This design was run with modified .lib files in place of the original ASAP7 PDK's. Gate delays, capacitances and power were changed (see the excerpt below), so these are not the results of the original ASAP7. The PDK's .lef, .gds and wire RC files are unchanged.

## config.mk

```make
export PLATFORM = asap7
export DESIGN_NAME = multicycle_control_fsm
export DESIGN_NICKNAME = d
export VERILOG_FILES = /design/src/rtl/multicycle_control_fsm.sv
export SDC_FILE = /design/constraint.sdc
export NUM_CORES = 1
export LEC_CHECK = 0
export BUFFER_PORTS_ARGS = -buffer_cell BUFx4_ASAP7_75t_R
export CAP_MARGIN = 10
export CORE_MARGIN = 1
export CORE_UTILIZATION = 40
export CORNER = WC
export DETAILED_ROUTE_END_ITERATION = 7
export PLACE_DENSITY_LB_ADDON = 0.15
export SLEW_MARGIN = 20
export SYNTH_ARGS = -nofsm -noshare
export SYNTH_HDL_FRONTEND = slang
export SYNTH_SLANG_ARGS = --single-unit
export TNS_END_PERCENT = 20
export WC_NLDM_LIB_FILES = /design/modified/asap7sc7p5t_AO_RVT_SS_nldm_211120.lib /design/modified/asap7sc7p5t_INVBUF_RVT_SS_nldm_220122.lib /design/modified/asap7sc7p5t_OA_RVT_SS_nldm_211120.lib /design/modified/asap7sc7p5t_SIMPLE_RVT_SS_nldm_211120.lib /design/modified/asap7sc7p5t_SEQ_RVT_SS_nldm_220123.lib
```

## constraint.sdc

```tcl
# times in ps, capacitances in fF
create_clock -name clk -period 460 [get_ports clk]
set_input_delay 46 -clock clk [delete_from_list [all_inputs] [get_ports clk]]
set_output_delay 46 -clock clk [all_outputs]
set_load 5 [all_outputs]
```

## src/rtl/multicycle_control_fsm.sv

```systemverilog
// rtl/multicycle_control_fsm.sv - multicycle MIPS control sequencer with memory handshake and abort
module multicycle_control_fsm #(
  parameter int WAIT_LIMIT = 15,
  parameter int CNT_W      = 8
) (
  input  logic       clk,
  input  logic       rst_n,
  input  logic [5:0] OP,
  input  logic [5:0] Funct,
  input  logic       Zero,
  input  logic       MemReady,
  output logic       PCWrite,
  output logic       IorD,
  output logic       MemRead,
  output logic       MemWrite,
  output logic       IRWrite,
  output logic       RegDst,
  output logic       MemToReg,
  output logic       RegWrite,
  output logic       ULASrcA,
  output logic [1:0] ULASrcB,
  output logic [2:0] ULAControl,
  output logic [1:0] PCSrc,
  output logic [3:0] State,
  output logic       InstrDone,
  output logic       Fault
);

  typedef enum logic [3:0] {
    S_FETCH    = 4'd0,
    S_DECODE   = 4'd1,
    S_MEMADR   = 4'd2,
    S_MEMREAD  = 4'd3,
    S_MEMWB    = 4'd4,
    S_MEMWRITE = 4'd5,
    S_EXECUTE  = 4'd6,
    S_ALUWB    = 4'd7,
    S_BRANCH   = 4'd8,
    S_IMMEXEC  = 4'd9,
    S_IMMWB    = 4'd10,
    S_JUMP     = 4'd11
  } state_t;

  state_t           state, state_next;
  logic [CNT_W-1:0] wait_cnt;
  logic             is_store;
  logic             waiting, timeout, wait_hit;

  // Timeout fires in the WAIT_LIMIT-th consecutive not-ready cycle.
  assign wait_hit = (wait_cnt == CNT_W'(WAIT_LIMIT - 1));
  assign State    = state;

  always_comb begin
    state_next = state;
    waiting    = 1'b0;
    timeout    = 1'b0;
    PCWrite    = 1'b0;
    IorD       = 1'b0;
    MemRead    = 1'b0;
    MemWrite   = 1'b0;
    IRWrite    = 1'b0;
    RegDst     = 1'b0;
    MemToReg   = 1'b0;
    RegWrite   = 1'b0;
    ULASrcA    = 1'b0;
    ULASrcB    = 2'b00;
    ULAControl = 3'b000;
    PCSrc      = 2'b00;
    InstrDone  = 1'b0;
    Fault      = 1'b0;
    case (state)
      S_FETCH: begin
        MemRead    = 1'b1;
        ULASrcB    = 2'b01;
        ULAControl = 3'b010;
        IRWrite    = MemReady;
        PCWrite    = MemReady;
        if (MemReady) state_next = S_DECODE;
        else begin
          waiting = 1'b1;
          timeout = wait_hit;
        end
      end
      S_DECODE: begin
        ULASrcB    = 2'b11;
        ULAControl = 3'b010;
        case (OP)
          6'b100011, 6'b101011:           state_next = S_MEMADR;
          6'b000000:                      state_next = S_EXECUTE;
          6'b000100:                      state_next = S_BRANCH;
          6'b001000, 6'b001100, 6'b001101: state_next = S_IMMEXEC;
          6'b000010:                      state_next = S_JUMP;
          default: begin
            Fault      = 1'b1;
            state_next = S_FETCH;
          end
        endcase
      end
      S_MEMADR: begin
        ULASrcA    = 1'b1;
        ULASrcB    = 2'b10;
        ULAControl = 3'b010;
        state_next = is_store ? S_MEMWRITE : S_MEMREAD;
      end
      S_MEMREAD: begin
        MemRead = 1'b1;
        IorD    = 1'b1;
        if (MemReady) state_next = S_MEMWB;
        else begin
          waiting = 1'b1;
          timeout = wait_hit;
        end
      end
      S_MEMWB: begin
        MemToReg   = 1'b1;
        RegWrite   = 1'b1;
        InstrDone  = 1'b1;
        state_next = S_FETCH;
      end
      S_MEMWRITE: begin
        MemWrite = 1'b1;
        IorD     = 1'b1;
        if (MemReady) begin
          InstrDone  = 1'b1;
          state_next = S_FETCH;
        end else begin
          waiting = 1'b1;
          timeout = wait_hit;
        end
      end
      S_EXECUTE: begin
        ULASrcA    = 1'b1;
        state_next = S_ALUWB;
        case (Funct)
          6'b100000: ULAControl = 3'b010;
          6'b100010: ULAControl = 3'b110;
          6'b100100: ULAControl = 3'b000;
          6'b100101: ULAControl = 3'b001;
          6'b101010: ULAControl = 3'b111;
          default: begin
            ULAControl = 3'b010;
            Fault      = 1'b1;
            state_next = S_FETCH;
          end
        endcase
      end
      S_ALUWB: begin
        RegDst     = 1'b1;
        RegWrite   = 1'b1;
        InstrDone  = 1'b1;
        state_next = S_FETCH;
      end
      S_BRANCH: begin
        ULASrcA    = 1'b1;
        ULAControl = 3'b110;
        PCSrc      = 2'b01;
        PCWrite    = Zero;
        InstrDone  = 1'b1;
        state_next = S_FETCH;
      end
      S_IMMEXEC: begin
        ULASrcA    = 1'b1;
        ULASrcB    = 2'b10;
        ULAControl = (OP == 6'b001100) ? 3'b000 :
                     (OP == 6'b001101) ? 3'b001 : 3'b010;
        state_next = S_IMMWB;
      end
      S_IMMWB: begin
        RegWrite   = 1'b1;
        InstrDone  = 1'b1;
        state_next = S_FETCH;
      end
      S_JUMP: begin
        PCSrc      = 2'b10;
        PCWrite    = 1'b1;
        InstrDone  = 1'b1;
        state_next = S_FETCH;
      end
      default: begin
        Fault      = 1'b1;
        state_next = S_FETCH;
      end
    endcase
    if (timeout) begin
      Fault      = 1'b1;
      MemRead    = 1'b0;
      MemWrite   = 1'b0;
      state_next = S_FETCH;
    end
    // Reset must silence every request without waiting for a clock edge.
    if (!rst_n) begin
      PCWrite    = 1'b0;
      IorD       = 1'b0;
      MemRead    = 1'b0;
      MemWrite   = 1'b0;
      IRWrite    = 1'b0;
      RegDst     = 1'b0;
      MemToReg   = 1'b0;
      RegWrite   = 1'b0;
      ULASrcA    = 1'b0;
      ULASrcB    = 2'b00;
      ULAControl = 3'b000;
      PCSrc      = 2'b00;
      InstrDone  = 1'b0;
      Fault      = 1'b0;
    end
  end

  always_ff @(posedge clk or negedge rst_n) begin
    if (!rst_n) begin
      state    <= S_FETCH;
      wait_cnt <= '0;
      is_store <= 1'b0;
    end else begin
      state <= state_next;
      if (state_next != state || timeout) wait_cnt <= '0;
      else if (waiting)                   wait_cnt <= wait_cnt + 1'b1;
      if (state == S_DECODE) is_store <= (OP == 6'b101011);
    end
  end

endmodule

```

## asap7_excerpts/config.mk

```make
# Excerpt of asap7/config.mk
# A value set with ?= is a default, which the design's own settings replace.
export DONT_USE_CELLS          = *x1p*_ASAP7* *xp*_ASAP7*
export DONT_USE_CELLS          += SDF* ICG*
export PLACE_DENSITY ?= 0.60
export MIN_ROUTING_LAYER       ?= M2
export MIN_CLK_ROUTING_LAYER   ?= M4
export MAX_ROUTING_LAYER       ?= M7
```

## asap7_excerpts/tech.lef

```lef
# Excerpt of asap7/lef/asap7_tech_1x_201209.lef
LAYER M2
  TYPE ROUTING ;
  DIRECTION HORIZONTAL ;
  WIDTH 0.018 ;
  PITCH 0.045 0.036 ;
END M2
LAYER M3
  TYPE ROUTING ;
  DIRECTION VERTICAL ;
  PITCH 0.036 ;
  WIDTH 0.018 ;
END M3
LAYER M4
  TYPE ROUTING ;
  DIRECTION HORIZONTAL ;
  PITCH 0.048 ;
  WIDTH 0.024 ;
END M4
LAYER M5
  TYPE ROUTING ;
  DIRECTION VERTICAL ;
  PITCH 0.048 ;
  WIDTH 0.024 ;
END M5
LAYER M6
  TYPE ROUTING ;
  DIRECTION HORIZONTAL ;
  PITCH 0.064 ;
  WIDTH 0.032 ;
END M6
LAYER M7
  TYPE ROUTING ;
  DIRECTION VERTICAL ;
  PITCH 0.064 ;
  WIDTH 0.032 ;
  TYPE ROUTING ;
  DIRECTION VERTICAL ;
END M7
# Excerpt of asap7/lef/asap7sc7p5t_28_R_1x_220121a.lef
SITE asap7sc7p5t
  CLASS CORE ;
  SIZE 0.054 BY 0.270 ;
END asap7sc7p5t
```

## asap7_excerpts/setRC.tcl

```tcl
# Excerpt of asap7/setRC.tcl
# kohm/um and fF/um, for estimates until the routed wires are extracted.
set_layer_rc -layer M2 -resistance 4.62311E-02 -capacitance 1.84542E-01
set_layer_rc -layer M3 -resistance 3.63251E-02 -capacitance 1.53955E-01
set_layer_rc -layer M4 -resistance 2.03083E-02 -capacitance 1.89434E-01
set_layer_rc -layer M5 -resistance 1.93005E-02 -capacitance 1.71593E-01
set_layer_rc -layer M6 -resistance 1.18619E-02 -capacitance 1.76146E-01
set_layer_rc -layer M7 -resistance 1.25311E-02 -capacitance 1.47030E-01
set_wire_rc -signal -resistance 3.23151E-02 -capacitance 1.73323E-01
set_wire_rc -clock -resistance 5.13971E-02 -capacitance 1.44549E-01
```

## asap7_excerpts/modified/cells.lib

```liberty
/* Modified .lib (not the original ASAP7 values) */
/* Excerpt of the modified library that the flow read. Cells: for some kinds of gate, the type with
   the most total area after synthesis (run 1). Some cells of the worst setup path after synthesis
   (run 1) are included. Some of that path's arcs have their delay table, with only the index points
   near the path's slews and loads. Further tables are examples, with their first few index points
   only. Units and nominal conditions, the same in each file, are given once. Everything else is
   left out. */
/* /design/modified/asap7sc7p5t_AO_RVT_SS_nldm_211120.lib (modified) */
library (asap7sc7p5t_AO_RVT_SS_nldm_211120) {
  delay_model : table_lookup;
  capacitive_load_unit (1,ff);
  leakage_power_unit : "1pW";
  time_unit : "1ps";
  voltage_unit : "1V";
  nom_voltage : 0.63;
  lu_table_template (delay_template_7x7_x1) {
    variable_1 : input_net_transition;
    variable_2 : total_output_net_capacitance;
  }
  cell (AO21x1_ASAP7_75t_R) {
    area : 0.08748;
    leakage_power () {
      value : 2281.67;
    }
    pin (Y) {
      direction : output;
      function : "(A1 * A2) + (B)";
      max_capacitance : 46.08;
      timing () {
        related_pin : "A1";
        timing_sense : positive_unate;
        timing_type : combinational;
        cell_rise (delay_template_7x7_x1) {
          index_1 ("5, 10, 20");
          index_2 ("0.72, 1.44");
          values ( \
            "27.2287, 33.0228", \
            "28.6221, 34.4197", \
            "31.3171, 37.0768" \
          );
        }
      }
    }
    pin (A1) {
      direction : input;
      capacitance : 0.704873;
    }
    pin (A2) {
      direction : input;
      capacitance : 0.723705;
    }
    pin (B) {
      direction : input;
      capacitance : 0.724923;
    }
  }
}
/* /design/modified/asap7sc7p5t_INVBUF_RVT_SS_nldm_220122.lib (modified) */
library (asap7sc7p5t_INVBUF_RVT_SS_nldm_211120) {
  lu_table_template (delay_template_7x7_x1) {
    variable_1 : input_net_transition;
    variable_2 : total_output_net_capacitance;
  }
  cell (BUFx6f_ASAP7_75t_R) {
    area : 0.1458;
    leakage_power () {
      value : 4639.32;
    }
    pin (Y) {
      direction : output;
      function : "A";
      max_capacitance : 184.32;
      timing () {
        related_pin : "A";
        timing_sense : positive_unate;
        timing_type : combinational;
        cell_rise (delay_template_7x7_x1) {
          index_1 ("5, 10");
          index_2 ("2.88, 5.76, 11.52");
          values ( \
            "20.3282, 24.0781, 30.7314", \
            "22.211, 26.0248, 32.6226" \
          );
        }
      }
    }
    pin (A) {
      direction : input;
      capacitance : 1.36547;
    }
  }
  cell (INVx1_ASAP7_75t_R) {
    area : 0.04374;
    leakage_power () {
      value : 756.659;
    }
    pin (Y) {
      direction : output;
      function : "!A";
      max_capacitance : 46.08;
    }
    pin (A) {
      direction : input;
      capacitance : 0.694519;
    }
  }
  cell (INVx2_ASAP7_75t_R) {
    area : 0.05832;
    pin (Y) {
      direction : output;
      function : "!A";
      max_capacitance : 92.16;
      timing () {
        related_pin : "A";
        timing_sense : negative_unate;
        timing_type : combinational;
        cell_rise (delay_template_7x7_x1) {
          index_1 ("40, 80, 160");
          index_2 ("2.88, 5.76, 11.52");
          values ( \
            "30.7306, 42.6741, 64.3118", \
            "41.1239, 57.9418, 82.5246", \
            "54.4204, 77.8264, 112.463" \
          );
        }
      }
    }
    pin (A) {
      direction : input;
      capacitance : 1.33123;
    }
  }
}
/* /design/modified/asap7sc7p5t_OA_RVT_SS_nldm_211120.lib (modified) */
library (asap7sc7p5t_OA_RVT_SS_nldm_211120) {
  lu_table_template (delay_template_7x7_x1) {
    variable_1 : input_net_transition;
    variable_2 : total_output_net_capacitance;
  }
  power_lut_template (power_template_7x7_x1) {
    variable_1 : input_transition_time;
    variable_2 : total_output_net_capacitance;
  }
  cell (OA211x2_ASAP7_75t_R) {
    area : 0.11664;
    pin (Y) {
      direction : output;
      function : "(A1 * B * C) + (A2 * B * C)";
      max_capacitance : 92.16;
      timing () {
        related_pin : "A2";
        timing_sense : positive_unate;
        timing_type : combinational;
        cell_rise (delay_template_7x7_x1) {
          index_1 ("10, 20");
          index_2 ("2.88, 5.76");
          values ( \
            "55.0429, 68.3359", \
            "58.5792, 71.8646" \
          );
        }
      }
    }
    pin (A1) {
      direction : input;
      capacitance : 0.647101;
    }
    pin (A2) {
      direction : input;
      capacitance : 0.688406;
    }
    pin (B) {
      direction : input;
      capacitance : 0.521867;
    }
    pin (C) {
      direction : input;
      capacitance : 0.536473;
    }
  }
  cell (OA21x2_ASAP7_75t_R) {
    area : 0.10206;
    leakage_power () {
      value : 3518.91;
    }
    pin (Y) {
      direction : output;
      function : "(A1 * B) + (A2 * B)";
      max_capacitance : 92.16;
      internal_power () {
        related_pin : "B";
        when : "(!A1 * A2)";
        rise_power (power_template_7x7_x1) {
          index_1 ("5, 10");
          index_2 ("1.44, 2.88, 5.76");
          values ( \
            "0.145913, 0.152323, 0.158295", \
            "0.143872, 0.150056, 0.156131" \
          );
        }
      }
    }
    pin (A1) {
      direction : input;
      capacitance : 0.733597;
    }
    pin (A2) {
      direction : input;
      capacitance : 0.776381;
    }
    pin (B) {
      direction : input;
      capacitance : 0.760199;
    }
  }
}
/* /design/modified/asap7sc7p5t_SIMPLE_RVT_SS_nldm_211120.lib (modified) */
library (asap7sc7p5t_SIMPLE_RVT_SS_nldm_211120) {
  lu_table_template (delay_template_7x7_x1) {
    variable_1 : input_net_transition;
    variable_2 : total_output_net_capacitance;
  }
  power_lut_template (power_template_7x7_x1) {
    variable_1 : input_transition_time;
    variable_2 : total_output_net_capacitance;
  }
  cell (AND2x2_ASAP7_75t_R) {
    area : 0.08748;
    leakage_power () {
      value : 2710.15;
    }
    pin (Y) {
      direction : output;
      function : "(A * B)";
      max_capacitance : 92.16;
      internal_power () {
        related_pin : "B";
        rise_power (power_template_7x7_x1) {
          index_1 ("5, 10, 20");
          index_2 ("1.44, 2.88, 5.76");
          values ( \
            "0.198553, 0.207204, 0.214888", \
            "0.196124, 0.204203, 0.212096", \
            "0.191047, 0.198528, 0.205981" \
          );
        }
      }
    }
    pin (A) {
      direction : input;
      capacitance : 0.425121;
    }
    pin (B) {
      direction : input;
      capacitance : 0.465869;
    }
  }
  cell (AND5x1_ASAP7_75t_R) {
    area : 0.11664;
    pin (Y) {
      direction : output;
      function : "(A * B * C * D * E)";
      max_capacitance : 368.64;
      timing () {
        related_pin : "C";
        timing_sense : positive_unate;
        timing_type : combinational;
        cell_rise (delay_template_7x7_x1) {
          index_1 ("40, 80, 160");
          index_2 ("5.76, 11.52");
          values ( \
            "74.5238, 103.604", \
            "80.1947, 109.277", \
            "89.5125, 118.997" \
          );
        }
      }
    }
    pin (A) {
      direction : input;
      capacitance : 0.456973;
    }
    pin (B) {
      direction : input;
      capacitance : 0.411432;
    }
    pin (C) {
      direction : input;
      capacitance : 0.410174;
    }
    pin (D) {
      direction : input;
      capacitance : 0.4099;
    }
    pin (E) {
      direction : input;
      capacitance : 0.446019;
    }
  }
  cell (NAND2x1_ASAP7_75t_R) {
    area : 0.08748;
    leakage_power () {
      value : 1540.05;
    }
    pin (Y) {
      direction : output;
      function : "(!A) + (!B)";
      max_capacitance : 46.08;
      timing () {
        related_pin : "A";
        timing_sense : negative_unate;
        timing_type : combinational;
        cell_rise (delay_template_7x7_x1) {
          index_1 ("5, 10");
          index_2 ("0.72, 1.44, 2.88");
          values ( \
            "17.2097, 22.6666, 33.3506", \
            "19.1, 24.6038, 35.3321" \
          );
        }
      }
    }
    pin (A) {
      direction : input;
      capacitance : 1.17462;
    }
    pin (B) {
      direction : input;
      capacitance : 1.17404;
    }
  }
  cell (NOR2x1_ASAP7_75t_R) {
    area : 0.08748;
    leakage_power () {
      value : 1447.21;
    }
    pin (Y) {
      direction : output;
      function : "(!A * !B)";
      max_capacitance : 46.08;
      timing () {
        related_pin : "A";
        timing_sense : negative_unate;
        timing_type : combinational;
        cell_rise (delay_template_7x7_x1) {
          index_1 ("5, 10, 20");
          index_2 ("0.72, 1.44, 2.88");
          values ( \
            "10.7374, 14.318, 21.401", \
            "11.9941, 15.6013, 22.7134", \
            "14.1697, 17.8038, 24.9592" \
          );
        }
      }
    }
    pin (A) {
      direction : input;
      capacitance : 1.25987;
    }
    pin (B) {
      direction : input;
      capacitance : 1.28058;
    }
  }
  cell (OR3x1_ASAP7_75t_R) {
    area : 0.08748;
    leakage_power () {
      value : 1213.76;
    }
    pin (Y) {
      direction : output;
      function : "(A) + (B) + (C)";
      max_capacitance : 46.08;
      timing () {
        related_pin : "B";
        timing_sense : positive_unate;
        timing_type : combinational;
        cell_rise (delay_template_7x7_x1) {
          index_1 ("20, 40, 80");
          index_2 ("0.72, 1.44, 2.88");
          values ( \
            "22.9391, 27.4045, 35.9863", \
            "28.2924, 32.8349, 41.4147", \
            "35.4837, 40.0331, 48.6746" \
          );
        }
      }
    }
    pin (A) {
      direction : input;
      capacitance : 0.763359;
    }
    pin (B) {
      direction : input;
      capacitance : 0.710155;
    }
    pin (C) {
      direction : input;
      capacitance : 0.710879;
    }
  }
  cell (TIEHIx1_ASAP7_75t_R) {
    area : 0.04374;
    leakage_power () {
      value : 1.34294;
    }
    pin (H) {
      direction : output;
      function : "1";
    }
  }
  cell (XOR2x2_ASAP7_75t_R) {
    area : 0.16038;
    leakage_power () {
      value : 4147.33;
    }
    pin (Y) {
      direction : output;
      function : "(A * !B) + (!A * B)";
      max_capacitance : 92.16;
      timing () {
        related_pin : "A";
        timing_sense : positive_unate;
        timing_type : combinational;
        when : "!B";
        cell_rise (delay_template_7x7_x1) {
          index_1 ("5, 10");
          index_2 ("1.44, 2.88, 5.76");
          values ( \
            "24.9454, 29.5561, 37.5005", \
            "26.0453, 30.6462, 38.5849" \
          );
        }
      }
    }
    pin (A) {
      direction : input;
      capacitance : 0.982816;
    }
    pin (B) {
      direction : input;
      capacitance : 1.04534;
    }
  }
}
/* /design/modified/asap7sc7p5t_SEQ_RVT_SS_nldm_220123.lib (modified) */
library (asap7sc7p5t_SEQ_RVT_SS_nldm_220123) {
  lu_table_template (delay_template_7x7) {
    variable_1 : input_net_transition;
    variable_2 : total_output_net_capacitance;
  }
  power_lut_template (passive_power_template_7x1) {
    variable_1 : input_transition_time;
  }
  cell (DFFASRHQNx1_ASAP7_75t_R) {
    area : 0.37908;
    leakage_power () {
      value : 5125.62;
    }
    pin (QN) {
      direction : output;
      function : "IQN";
      max_capacitance : 46.08;
      timing () {
        related_pin : "CLK";
        timing_sense : non_unate;
        timing_type : rising_edge;
        cell_fall (delay_template_7x7) {
          index_1 ("5, 10");
          index_2 ("1.44, 2.88, 5.76");
          values ( \
            "113.917, 131.945, 158.044", \
            "116.271, 134.303, 160.383" \
          );
        }
      }
    }
    pin (CLK) {
      direction : input;
      capacitance : 0.416623;
      internal_power () {
        when : "(!D * !RESETN * !SETN * !QN)";
        rise_power (passive_power_template_7x1) {
          index_1 ("5, 10, 20");
          values ( \
            "0.214391, 0.212803, 0.210288" \
          );
        }
      }
    }
    pin (D) {
      direction : input;
      capacitance : 0.506699;
    }
    pin (RESETN) {
      direction : input;
      capacitance : 0.675864;
    }
    pin (SETN) {
      direction : input;
      capacitance : 0.985354;
    }
    ff (IQN,IQNN) {
      clear : "!SETN";
      clocked_on : "CLK";
      next_state : "!D";
      preset : "!RESETN";
    }
  }
}
```

The following results are with the modified .lib, not the original.
-- The excerpt's cells in the synthesized netlist (run 1)
- instances and area (library cell ; number ; total area (µm²)):
    DFFASRHQNx1 ; 13 ; 4.928
    AND2x2 ; 16 ; 1.400
    OA21x2 ; 10 ; 1.021
    OR3x1 ; 11 ; 0.962
    OA211x2 ; 7 ; 0.816
    XOR2x2 ; 5 ; 0.802
    BUFx6f ; 5 ; 0.729
    AO21x1 ; 8 ; 0.700
    NAND2x1 ; 6 ; 0.525
    NOR2x1 ; 6 ; 0.525
    AND5x1 ; 4 ; 0.467
    INVx1 ; 10 ; 0.437
    INVx2 ; 3 ; 0.175
    TIEHIx1 ; 1 ; 0.044
    types not in the excerpt (23) ; 65 ; 6.984
    total ; 170 ; 20.514

-- Worst setup path after synthesis (run 1), arc by arc
No wires, ideal clock.
- path kind: register to register
- launch clock arrival: 0.0 ps
- arcs (library cell ; pins ; edge in and out ; input slew (ps) ; output load (fF) ; cell delay (ps) ; output arrival (ps)):
    DFFASRHQNx1 ; CLK -> QN ; rise -> fall ; 0.0 ; 2.69 ; 127.2 ; 127.2
    INVx2 ; A -> Y ; fall -> rise ; 73.8 ; 8.23 ; 65.9 ; 193.2
    AND4x1 ; D -> Y ; rise -> rise ; 86.0 ; 2.92 ; 57.0 ; 250.2
    OA21x2 ; A1 -> Y ; rise -> rise ; 41.5 ; 1.95 ; 53.9 ; 304.1
    OR3x1 ; B -> Y ; rise -> rise ; 28.1 ; 1.15 ; 27.8 ; 331.9
    OA211x2 ; A2 -> Y ; rise -> rise ; 19.8 ; 3.97 ; 63.5 ; 395.4
    AND5x1 ; C -> Y ; rise -> rise ; 49.0 ; 0.51 ; 49.3 ; 444.7
- arrival: 444.7 ps
- data required time: 414.7 ps
- path slack: -30.0 ps

The following results are with the modified .lib, not the original.
==> results of run 1 <==
worst reg2reg max path, delay by kind of cell, from the launching register on:
kind,cells,stage delay (ps)
simple gates,4,150
compound gates,2,140
flops,1,117
buf+inv,3,114
per-stage QoR:
step	area [um2]	power (mW)	std cells	hold WS, ps
3_3_place_gp	28.50	0.2440	301	57.82
2_1_floorplan	21.05	0.1842	182	10.13
6_report	30.85	0.2933	321	26.26
5_1_grt	30.85	0.3011	321	26.75
4_1_cts	30.20	0.2817	317	25.84
3_5_place_dp	28.50	0.2450	301	57.58
cell usage after synthesis, types with 2 or more instances:
master	count	area, um2
OA211x2	7	0.8165
OAI21x1	7	0.8165
BUFx6f	5	0.7290
OR3x1	11	0.9623
AO21x1	8	0.6998
AO32x1	2	0.2333
XOR2x2	5	0.8019
AND3x1	11	0.9623
AND4x2	8	0.9331
NOR2x1	6	0.5249
BUFx2	5	0.3645
AOI21x1	2	0.2333
OA21x2	10	1.021
INVx1	10	0.4374
DFFASRHQNx1	13	4.928
OR2x2	4	0.3499
INVx2	3	0.1750
AND5x1	4	0.4666
AND2x2	16	1.400
OR5x2	2	0.2624
INVx3	2	0.1458
NAND2x1	6	0.5249
AND4x1	8	0.8165
OR4x1	2	0.2041
where the power goes:
group / internal, mW / total, mW / switching, mW
sequential: 0.0274 / 0.0316 / 0.00418
combinational: 0.141 / 0.244 / 0.103
clock: 0.00877 / 0.0172 / 0.00839
total: 0.177 / 0.293 / 0.115
flip-flops by register name, indices dropped and copies added (netlist names):
name / cells
State: 4
wait_cnt: 8
is_store: 1
per-layer routing:
| metal | part of all wire | global-route usage |
|---|---|---|
| M2 | 0.39 | 0.1635 |
| M3 | 0.53 | 0.1648 |
| M4 | 0.058 | 0.01964 |
| M5 | 0.021 | 0.01201 |
| M6 | 0 | 0 |
| M7 | 0 | 0 |
repair_timing:
| item | 4_1_cts | 5_1_grt |
|---|---|---|
| endpoints found under the hold margin | 13 | 0 |
| hold buffers | 1 | 0 |
| resized for setup | 26 | 17 |
| pin swaps | 13 | 11 |
| setup buffers | 11 | 4 |
| endpoints found under the setup margin | 17 | 21 |
cell type report:
type,instances,area share
Clock buffer,4,0.009452
Inverter,16,0.02836
Multi-Input combinational cell,129,0.4400
Timing Repair Buffer,94,0.2949
Tie cell,13,0.01843
Sequential cell,13,0.1597
Tap cell,52,0.04915
kinds of logic (layout without fill, tap and decap cells):
| group | count (synthesis) | after routing | synth area share |
|---|---|---|---|
| other | 1 | 13 | 0.002132 |
| flip-flops | 13 | 13 | 0.2402 |
| AO/OA/AOI/OAI | 40 | 40 | 0.2196 |
| buffers and inverters | 27 | 114 | 0.09879 |
| XOR/XNOR | 6 | 6 | 0.04691 |
| AND/OR/NAND/NOR | 83 | 83 | 0.3923 |
path summary, 6_finish.rpt:
| path | start | to | cells after the start |
|---|---|---|---|
| worst max-delay path | State[1] | Fault | 8 |
| worst min-delay path | rst_n | wait_cnt[2] | 2 |
| worst max register to register | State[0] | wait_cnt[0] | 9 |
| worst min register to register | wait_cnt[7] | wait_cnt[7] | 2 |
| max in group asynchronous | rst_n | State[0] | 2 |
| min in group clk | OP[4] | State[3] | 4 |
==> results.md, run 1 <==
- Core area: about 50 um2
- DP HPWL: approximately 420 um
- Share of layout cells above drive strength 1: 0.6134
- RSZ-0062 raised after global routing: yes
- Largest net degree at the start of global routing: 16
- Final Hold Vio Count: 0
- CP arrival: about 480 ps
- DR WL M4: slightly above 30 um
- CP most frequent cell: BUFx6f
- IO Pins: 38
- Seq/Total Area, Yosys: 0.2402
- CP Class: register to primary output
- Post-synthesis average cell area: approximately 0.12 um2
- DR vias/cell: a little over 6
- Worst setup SP type: register
- Tightest Pin Transition: ~99 ps
- FFs w/ async S/R, synth: 1.000
- Die ar.: 83.92 um2
- Final worst path period share: 1.152
- Status: finished with violations
- Most frequent cells in the layout: 40 x BUFx2, 26 x BUFx4, 16 x AND2x2
- Num CTS Buffers: 3
- CP Capture Type: primary output
- Port bufs: 37
- Power Dens Cells: 9506 nW/um2
- Max clock buf depth: 2
- Vias: roughly 2,000
- Ys Warns: 1
- Violations in the final reports: negative setup slack
- Critical path's top delay family: compound AO/OA/AOI/OAI gates
- Achievable frequency: between 1500 and 2000 MHz
- Setup Total Neg Slack: -790.0 ps
- Fin util: 0.6166
- Root Driver: BUFx2
- Worst R2R Setup Slack: -62 ps
- CTS tree: done
- Global-route wire length before repair: 847 um
- Length of the first detailed-routing pass in iterations: 3
- DRT iter0 DRCs: 47
- Final wirelength: ~530 um
- Max-slew violations: 0
- Netlist cell types: 37
- Routed length per instance: around 1.7 um
- Synth Register Bits: 13
- Setup Skew: about 5.4 ps
- Chip height: between 9 and 10 um
- Peak VDD IR: ~2.1 mV
- GRT Overall Usage: 0.07530
- DRC viols: 0
- Sink Count: 13
- Final Wtd Congestion: approximately 0.54
- Fillcell total: a little under 300
- Grt total ovfl: 0
- Commonest non-fill, non-tap cell in the layout: BUFx2
- Final worst slack: -70.14 ps
- Finish-stage setup viols: 18
- Largest stage delay, worst path: about 130 ps
- Crit path max fanout: 5
- Multi-input logic area: roughly 14 um2
- WP buf/inv: 3
- Wl on M2: roughly 210 um
- CP cell instances: BUFx6f -> INVx3 -> AND3x2 -> NAND2x1 -> AO21x1 -> OA211x2 -> AOI21x1 -> BUFx6f
- Required @ worst endpoint: 414 ps
- Vias in the first global route: 1,880
- Max_cap viols: 0
- Pre-CTS WS: -13.69 ps
- Post-DRT Antenna Nets: 0
- Nets: 286
- WL M3: roughly 280 um
- Ant diodes: 0
- Top_reg_cell synth: DFFASRHQNx1
- Leakage: approximately 500 nW
- Worst slew margin relative to its limit: 0.6891
- Worst skew pair latency: around 62 ps
- Chip width: 9.161 um
- Fin crit period: approximately 530 ps
- Area Growth Syn to Fin: 50.39%
- Slowest cell on crit path: DFFASRHQNx1
- Row Count: 26
- Worst-path clk slew: about 37 ps
- Gate count after technology mapping: 170
- Hold crit path type: input pin to asynchronous set/reset pin
- Synthesized cell area: 20.51 um2
- Initial core utilization: 0.4100
- H-Tree Level Count: 1
- Register Area: 4.928 um2
Power figures use the tool's default switching activity.
==> inputs of run 2 (changes only) <==
--- a/config.mk
+++ b/config.mk
@@ -7,8 +7,10 @@
 export LEC_CHECK = 0
 export BUFFER_PORTS_ARGS = -buffer_cell BUFx4_ASAP7_75t_R
 export CAP_MARGIN = 10
+export CELL_PAD_IN_SITES_DETAIL_PLACEMENT = 0
+export CELL_PAD_IN_SITES_GLOBAL_PLACEMENT = 1
 export CORE_MARGIN = 1
-export CORE_UTILIZATION = 40
+export CORE_UTILIZATION = 38
 export CORNER = WC
 export DETAILED_ROUTE_END_ITERATION = 7
 export PLACE_DENSITY_LB_ADDON = 0.15
The following results are with the modified .lib, not the original.
==> run 2 against run 1 <==
Net effect:
- the flow still finishes with violations (negative setup slack)
- clock-buffer cell count stayed put
- first-iteration DRC count down 36%
- critical endpoint unchanged
- clock skew rose by 0.53 ps
- register-to-register slack about the same
- clock power hardly changed
- combinational power rose by 2%
- worst setup slack got worse by 19 ps
- largest power group unchanged
- utilization is 0.43 points lower
- cell count down 0.31%
==> results.md, run 2 (same netlist as run 1, synthesis figures left out) <==
- Status: finished with violations
- Violations in the final reports: negative setup slack
- GRT Overall Usage: 0.07659
- RSZ-0062 raised after global routing: yes
- Cells after DPL: just over 300
- Post-DRT Antenna Nets: 0
- Largest Register: wait_cnt
- Global-route wire length before repair: between 800 and 900 um
- Area Growth Syn to Fin: 52.74%
- Wl on M2: approximately 210 um
- DP HPWL: about 400 um
- Worst-case reg-to-reg path depth: 9
- Port bufs: 37
- Peak VDD IR: 2.085 mV
- Worst r2r src: State[0]
- Critical path's top delay family: flip-flops
- Crit path max fanout: 3
- Ant diodes: 0
- CP cell instances: BUFx3 -> XNOR2x2 -> AND2x2 -> AO21x1 -> NAND2x1 -> OA211x2 -> AOI21x1 -> BUFx6f
- Num CTS Buffers: 3
- Nets: approximately 290
- Largest net degree at the start of global routing: 19
- Vias in the first global route: 1,974
- DR vias/cell: 6.256
- Final worst slack: -89.45 ps
- Max_cap viols: 0
- CP Class: register to primary output
- Design area: 31.33 um2
- Sink Count: 13
- Worst skew pair latency: 62 ps
- CP arrival: 503 ps
- CTS tree: done
- CP Capture Type: primary output
- DRC viols: 0
- Worst-path clk slew: 38 ps
- Final Hold Vio Count: 0
- Largest stage delay, worst path: 141 ps
- Die ar.: 87.37 um2
- Max clock buf depth: 2
- Final Wtd Congestion: about 0.55
- Setup Skew: slightly below 6 ps
- IO Pins: 38
- Routed length per instance: 1.653 um
- Post-DP Area: 28.62 um2
- Core area: ~51 um2
- DR WL M4: around 35 um
- DRT iter0 DRCs: 30
- Length of the first detailed-routing pass in iterations: 4
- WL M3: ~270 um
- Finish-stage setup viols: 16
- Fin crit period: 549.5 ps
- Most frequent cells in the layout: 39 x BUFx2, 25 x BUFx4, 18 x BUFx6f
- H-Tree Level Count: 1
- Achievable frequency: 1820 MHz
- Row Count: 26
- Worst slew margin relative to its limit: 0.6891
- Worst R2R Setup Slack: -62 ps
- Chip height: 9.347 um
- Vias: ~2,000
- Hold crit path type: input pin to asynchronous set/reset pin
- Share of layout cells above drive strength 1: 0.6194
- Max-slew violations: 0
- Largest register FFs: 8
- Final worst path period share: 1.194
- Slowest cell on crit path: DFFASRHQNx1
- WP buf/inv: 2
- Initial core utilization: 0.4009
- Worst setup SP type: register
- Fin util: 0.6123
- Power Dens Cells: ~9500 nW/um2
- Leakage: 518.6 nW
- Final cell count without fillers: 320
- Reg2reg end: wait_cnt[4]
- Required @ worst endpoint: 414 ps
- Tightest Pin Transition: between 90 and 100 ps
- Root Driver: BUFx2
- Final wirelength: ~530 um
- Chip width: around 9.3 um
- Grt total ovfl: 0
- Commonest non-fill, non-tap cell in the layout: BUFx2
## run 2: changes by cell type in the layout (fill, tap and decap cells not counted), sizes merged
cell  delta
BUF      -1
## run 2: how the worst max path moves through the flow
stage | start | end | cells after the start
after CTS | State[1] | Fault | 8
after detailed placement | State[0] | wait_cnt[0] | 7
after global routing | State[1] | Fault | 8
final | State[1] | Fault | 8
after floorplan | State[0] | wait_cnt[0] | 6
after global placement | State[1] | Fault | 8
## run 2: final cells by class
class | instances | area, um2
timing repair buffer | 93 | 9.273
tie | 13 | 0.5686
clock buffer | 4 | 0.2916
tap | 52 | 1.516
multi-input combinational | 129 | 13.87
fill | 314 | 19.84
sequential | 13 | 4.928
inverter | 16 | 0.8894
## run 2: report_power, final
group | switching [mW] | internal, mW
registers | 0.00418 | 0.0274
logic | 0.103 | 0.146
clock network | 0.00845 | 0.00878
## run 2: metrics by stage
step	worst slack, ps	hold slack [ps]	setup TNS (ps)	total power [mW]
global route	-105.8	28.20	-1038	0.3068
CTS	-90.38	26.72	-821.7	0.2972
floorplan	-26.58	10.13	-185.2	0.1842
global placement	-46.56	58.05	-399.5	0.2398
detailed placement	-51.49	58.61	-451.6	0.2414
finish	-89.45	27.12	-840.8	0.2985
## run 2: worst register-to-register path: stages, from the launching register on
cell         delay [ps]
DFFASRHQNx1         131
BUFx3                47
BUFx6f               30
BUFx3                30
NAND2x1              18
AND4x1               46
OA21x2               48
OR4x1                24
OA211x2              67
AND4x2               46
## run 2: routing by layer
layer / share of wire / vias up / GRT usage
M1: - / 803 / -
M2: 0.39 / 1070 / 0.1621
M3: 0.51 / 107 / 0.1674
M4: 0.066 / 22 / 0.01922
M5: 0.028 / 0 / 0.01909
M6: 0 / 0 / 0
M7: 0 / - / 0
## run 2: timing repair
action                                 CTS  global route
endpoints found under the hold margin   13             0
gates resized for setup                 45             5
setup endpoints to repair               19            23
hold buffers                             1             0
setup buffers                           11             0
pin swaps                               15             8
==> inputs of run 3 (changes only) <==
--- a/config.mk
+++ b/config.mk
@@ -14,6 +14,7 @@
 export CORNER = WC
 export DETAILED_ROUTE_END_ITERATION = 7
 export PLACE_DENSITY_LB_ADDON = 0.15
+export RECOVER_POWER = 100
 export SLEW_MARGIN = 20
 export SYNTH_ARGS = -nofsm -noshare
 export SYNTH_HDL_FRONTEND = slang
The following results are with the modified .lib, not the original.
==> run 3 against run 2 <==
Net effect:
- the flow still finishes with violations (negative setup slack)
- die area stayed put
- global-route usage stayed put
- clock skew is 0.10 ps higher
- largest power group unchanged
- critical path type unchanged
==> results.md, run 3 (same netlist as run 1, synthesis figures left out) <==
- Worst slew margin relative to its limit: 0.6889
- Hold Slack: 26.90 ps
- Global Route M4 Usage: 0.01922
- Global-route wire length before repair: approximately 890 um
- Largest net degree at the start of global routing: 19
- Largest Register: wait_cnt
- Largest register FFs: 8
- Port bufs: 37
- Max clock buf depth: 2
- Worst r2r src: State[1]
- CP cell instances: BUFx3 -> XNOR2x2 -> AND2x2 -> AO21x1 -> NAND2x1 -> OA211x2 -> AOI21x1 -> BUFx6f
- Share of layout cells above drive strength 1: 0.6194
- Final worst path period share: 1.195
- Routed length per instance: 1.656 um
- Peak VDD IR: 2.076 mV
- Core area: 51.18 um2
- DRT iter0 DRCs: 30
- Grt total ovfl: 0
- H-Tree Level Count: 1
- Ant diodes: 0
- Design area: 31.26 um2
- Post-DRT Antenna Nets: 0
- Finish-stage setup viols: 19
- Reg2reg end: wait_cnt[4]
- Initial core utilization: 0.4009
- Worst R2R Setup Slack: -77 ps
- Largest stage delay, worst path: approximately 140 ps
- Row Count: 26
- Fin util: 0.6108
- Commonest non-fill, non-tap cell in the layout: BUFx2
- Num CTS Buffers: 3
- Final worst slack: -89.64 ps
- RSZ-0062 raised after global routing: yes
- Length of the first detailed-routing pass in iterations: 4
- Vias: 2,016
- Die ar.: 87.37 um2
- GRT Overall Usage: 0.07659
- Leakage: between 500 and 600 nW
- Achievable frequency: around 1800 MHz
- Power, Total: 0.2965 mW
- Fin crit period: around 550 ps
- Max_cap viols: 0
- Slowest cell on crit path: DFFASRHQNx1
- Final Hold Vio Count: 0
- Required @ worst endpoint: between 400 and 500 ps
- Root Driver: BUFx2
- CP arrival: around 500 ps
- Worst-path clk slew: between 30 and 40 ps
- Vias in the first global route: just under 2,000
- Violations in the final reports: negative setup slack
- GRT M2 Usage: 0.1621
- Crit path max fanout: 3
- Fillcell total: around 310
- Nets: 285
- Final Wtd Congestion: 0.5490
- Worst setup SP type: register
- DR vias/cell: between 6 and 7
- Worst skew pair latency: between 60 and 70 ps
- CTS tree: done
- Setup Total Neg Slack: -1012 ps
- Worst-case reg-to-reg path depth: 9
- DRC viols: 0
- Power Dens Cells: approximately 9500 nW/um2
- Chip width: a little over 9 um
- Post-DP Area: 28.62 um2
- Hold crit path type: input pin to asynchronous set/reset pin
- CP Capture Type: primary output
- IO Pins: 38
- Setup Skew: 6.046 ps
- Tightest Pin Transition: approximately 100 ps
- Max-slew violations: 0
- Register Area: between 4 and 5 um2
- Status: finished with violations
- Multi-input logic area: 13.87 um2
- Area Growth Syn to Fin: 52.38%
- Most frequent cells in the layout: 40 x BUFx2, 25 x BUFx4, 17 x BUFx6f
- M3 usage: 0.1674
- Chip height: between 9 and 10 um
- DP HPWL: approximately 400 um
- Final wirelength: between 500 and 600 um
- CP Class: register to primary output
- Most used routing layer: M3
- Sink Count: 13
## run 3: routing by layer
metal | wire length, um | share of wire
M2 | 205 | 0.39
M3 | 269 | 0.51
M4 | 36 | 0.068
M5 | 18 | 0.034
M6 | 0 | 0
M7 | 0 | 0
## run 3: area by class of cell
class                      count  area share
timing repair buffer          93      0.2943
tap                           52     0.04851
tie                           13     0.01819
inverter                      16     0.02845
sequential                    13      0.1576
clock buffer                   4    0.009328
multi-input combinational    129      0.4436
## run 3: repair_timing
action | in CTS | in global routing
pin swaps | 15 | 8
hold buffers | 1 | 0
setup buffers | 11 | 0
endpoints found under the setup margin | 19 | 23
resized for setup | 45 | 5
hold endpoints to repair | 13 | 0
## run 3: worst max-delay path, delay by kind of cell, from the launching register on
| kind | cells | cell delay (ps) |
|---|---|---|
| flops | 1 | 141 |
| xor+xnor | 1 | 37 |
| simple gates | 2 | 47 |
| compound gates | 3 | 132 |
| buf+inv | 2 | 83 |
## run 3: through the flow
stage	setup WS [ps]	instances
after detailed placement	-51.49	304
final	-89.64	320
after global placement	-46.56	304
after floorplan	-26.58	182
after CTS	-90.38	320
after global routing	-105.8	320
## run 3: worst max path at each step
| stage | start | endpoint | slack (ps) |
|---|---|---|---|
| after global routing | State[1] | Fault | -106 |
| final | State[1] | Fault | -90 |
| after CTS | State[1] | Fault | -90 |
| after global placement | State[1] | Fault | -47 |
| after detailed placement | State[0] | wait_cnt[0] | -51 |
| after floorplan | State[0] | wait_cnt[0] | -27 |
## run 3: where the power goes
group	internal, mW	total, mW	switching, mW
Clock	0.00878	0.0173	0.00848
Combinational	0.144	0.248	0.103
Sequential	0.0274	0.0316	0.00418
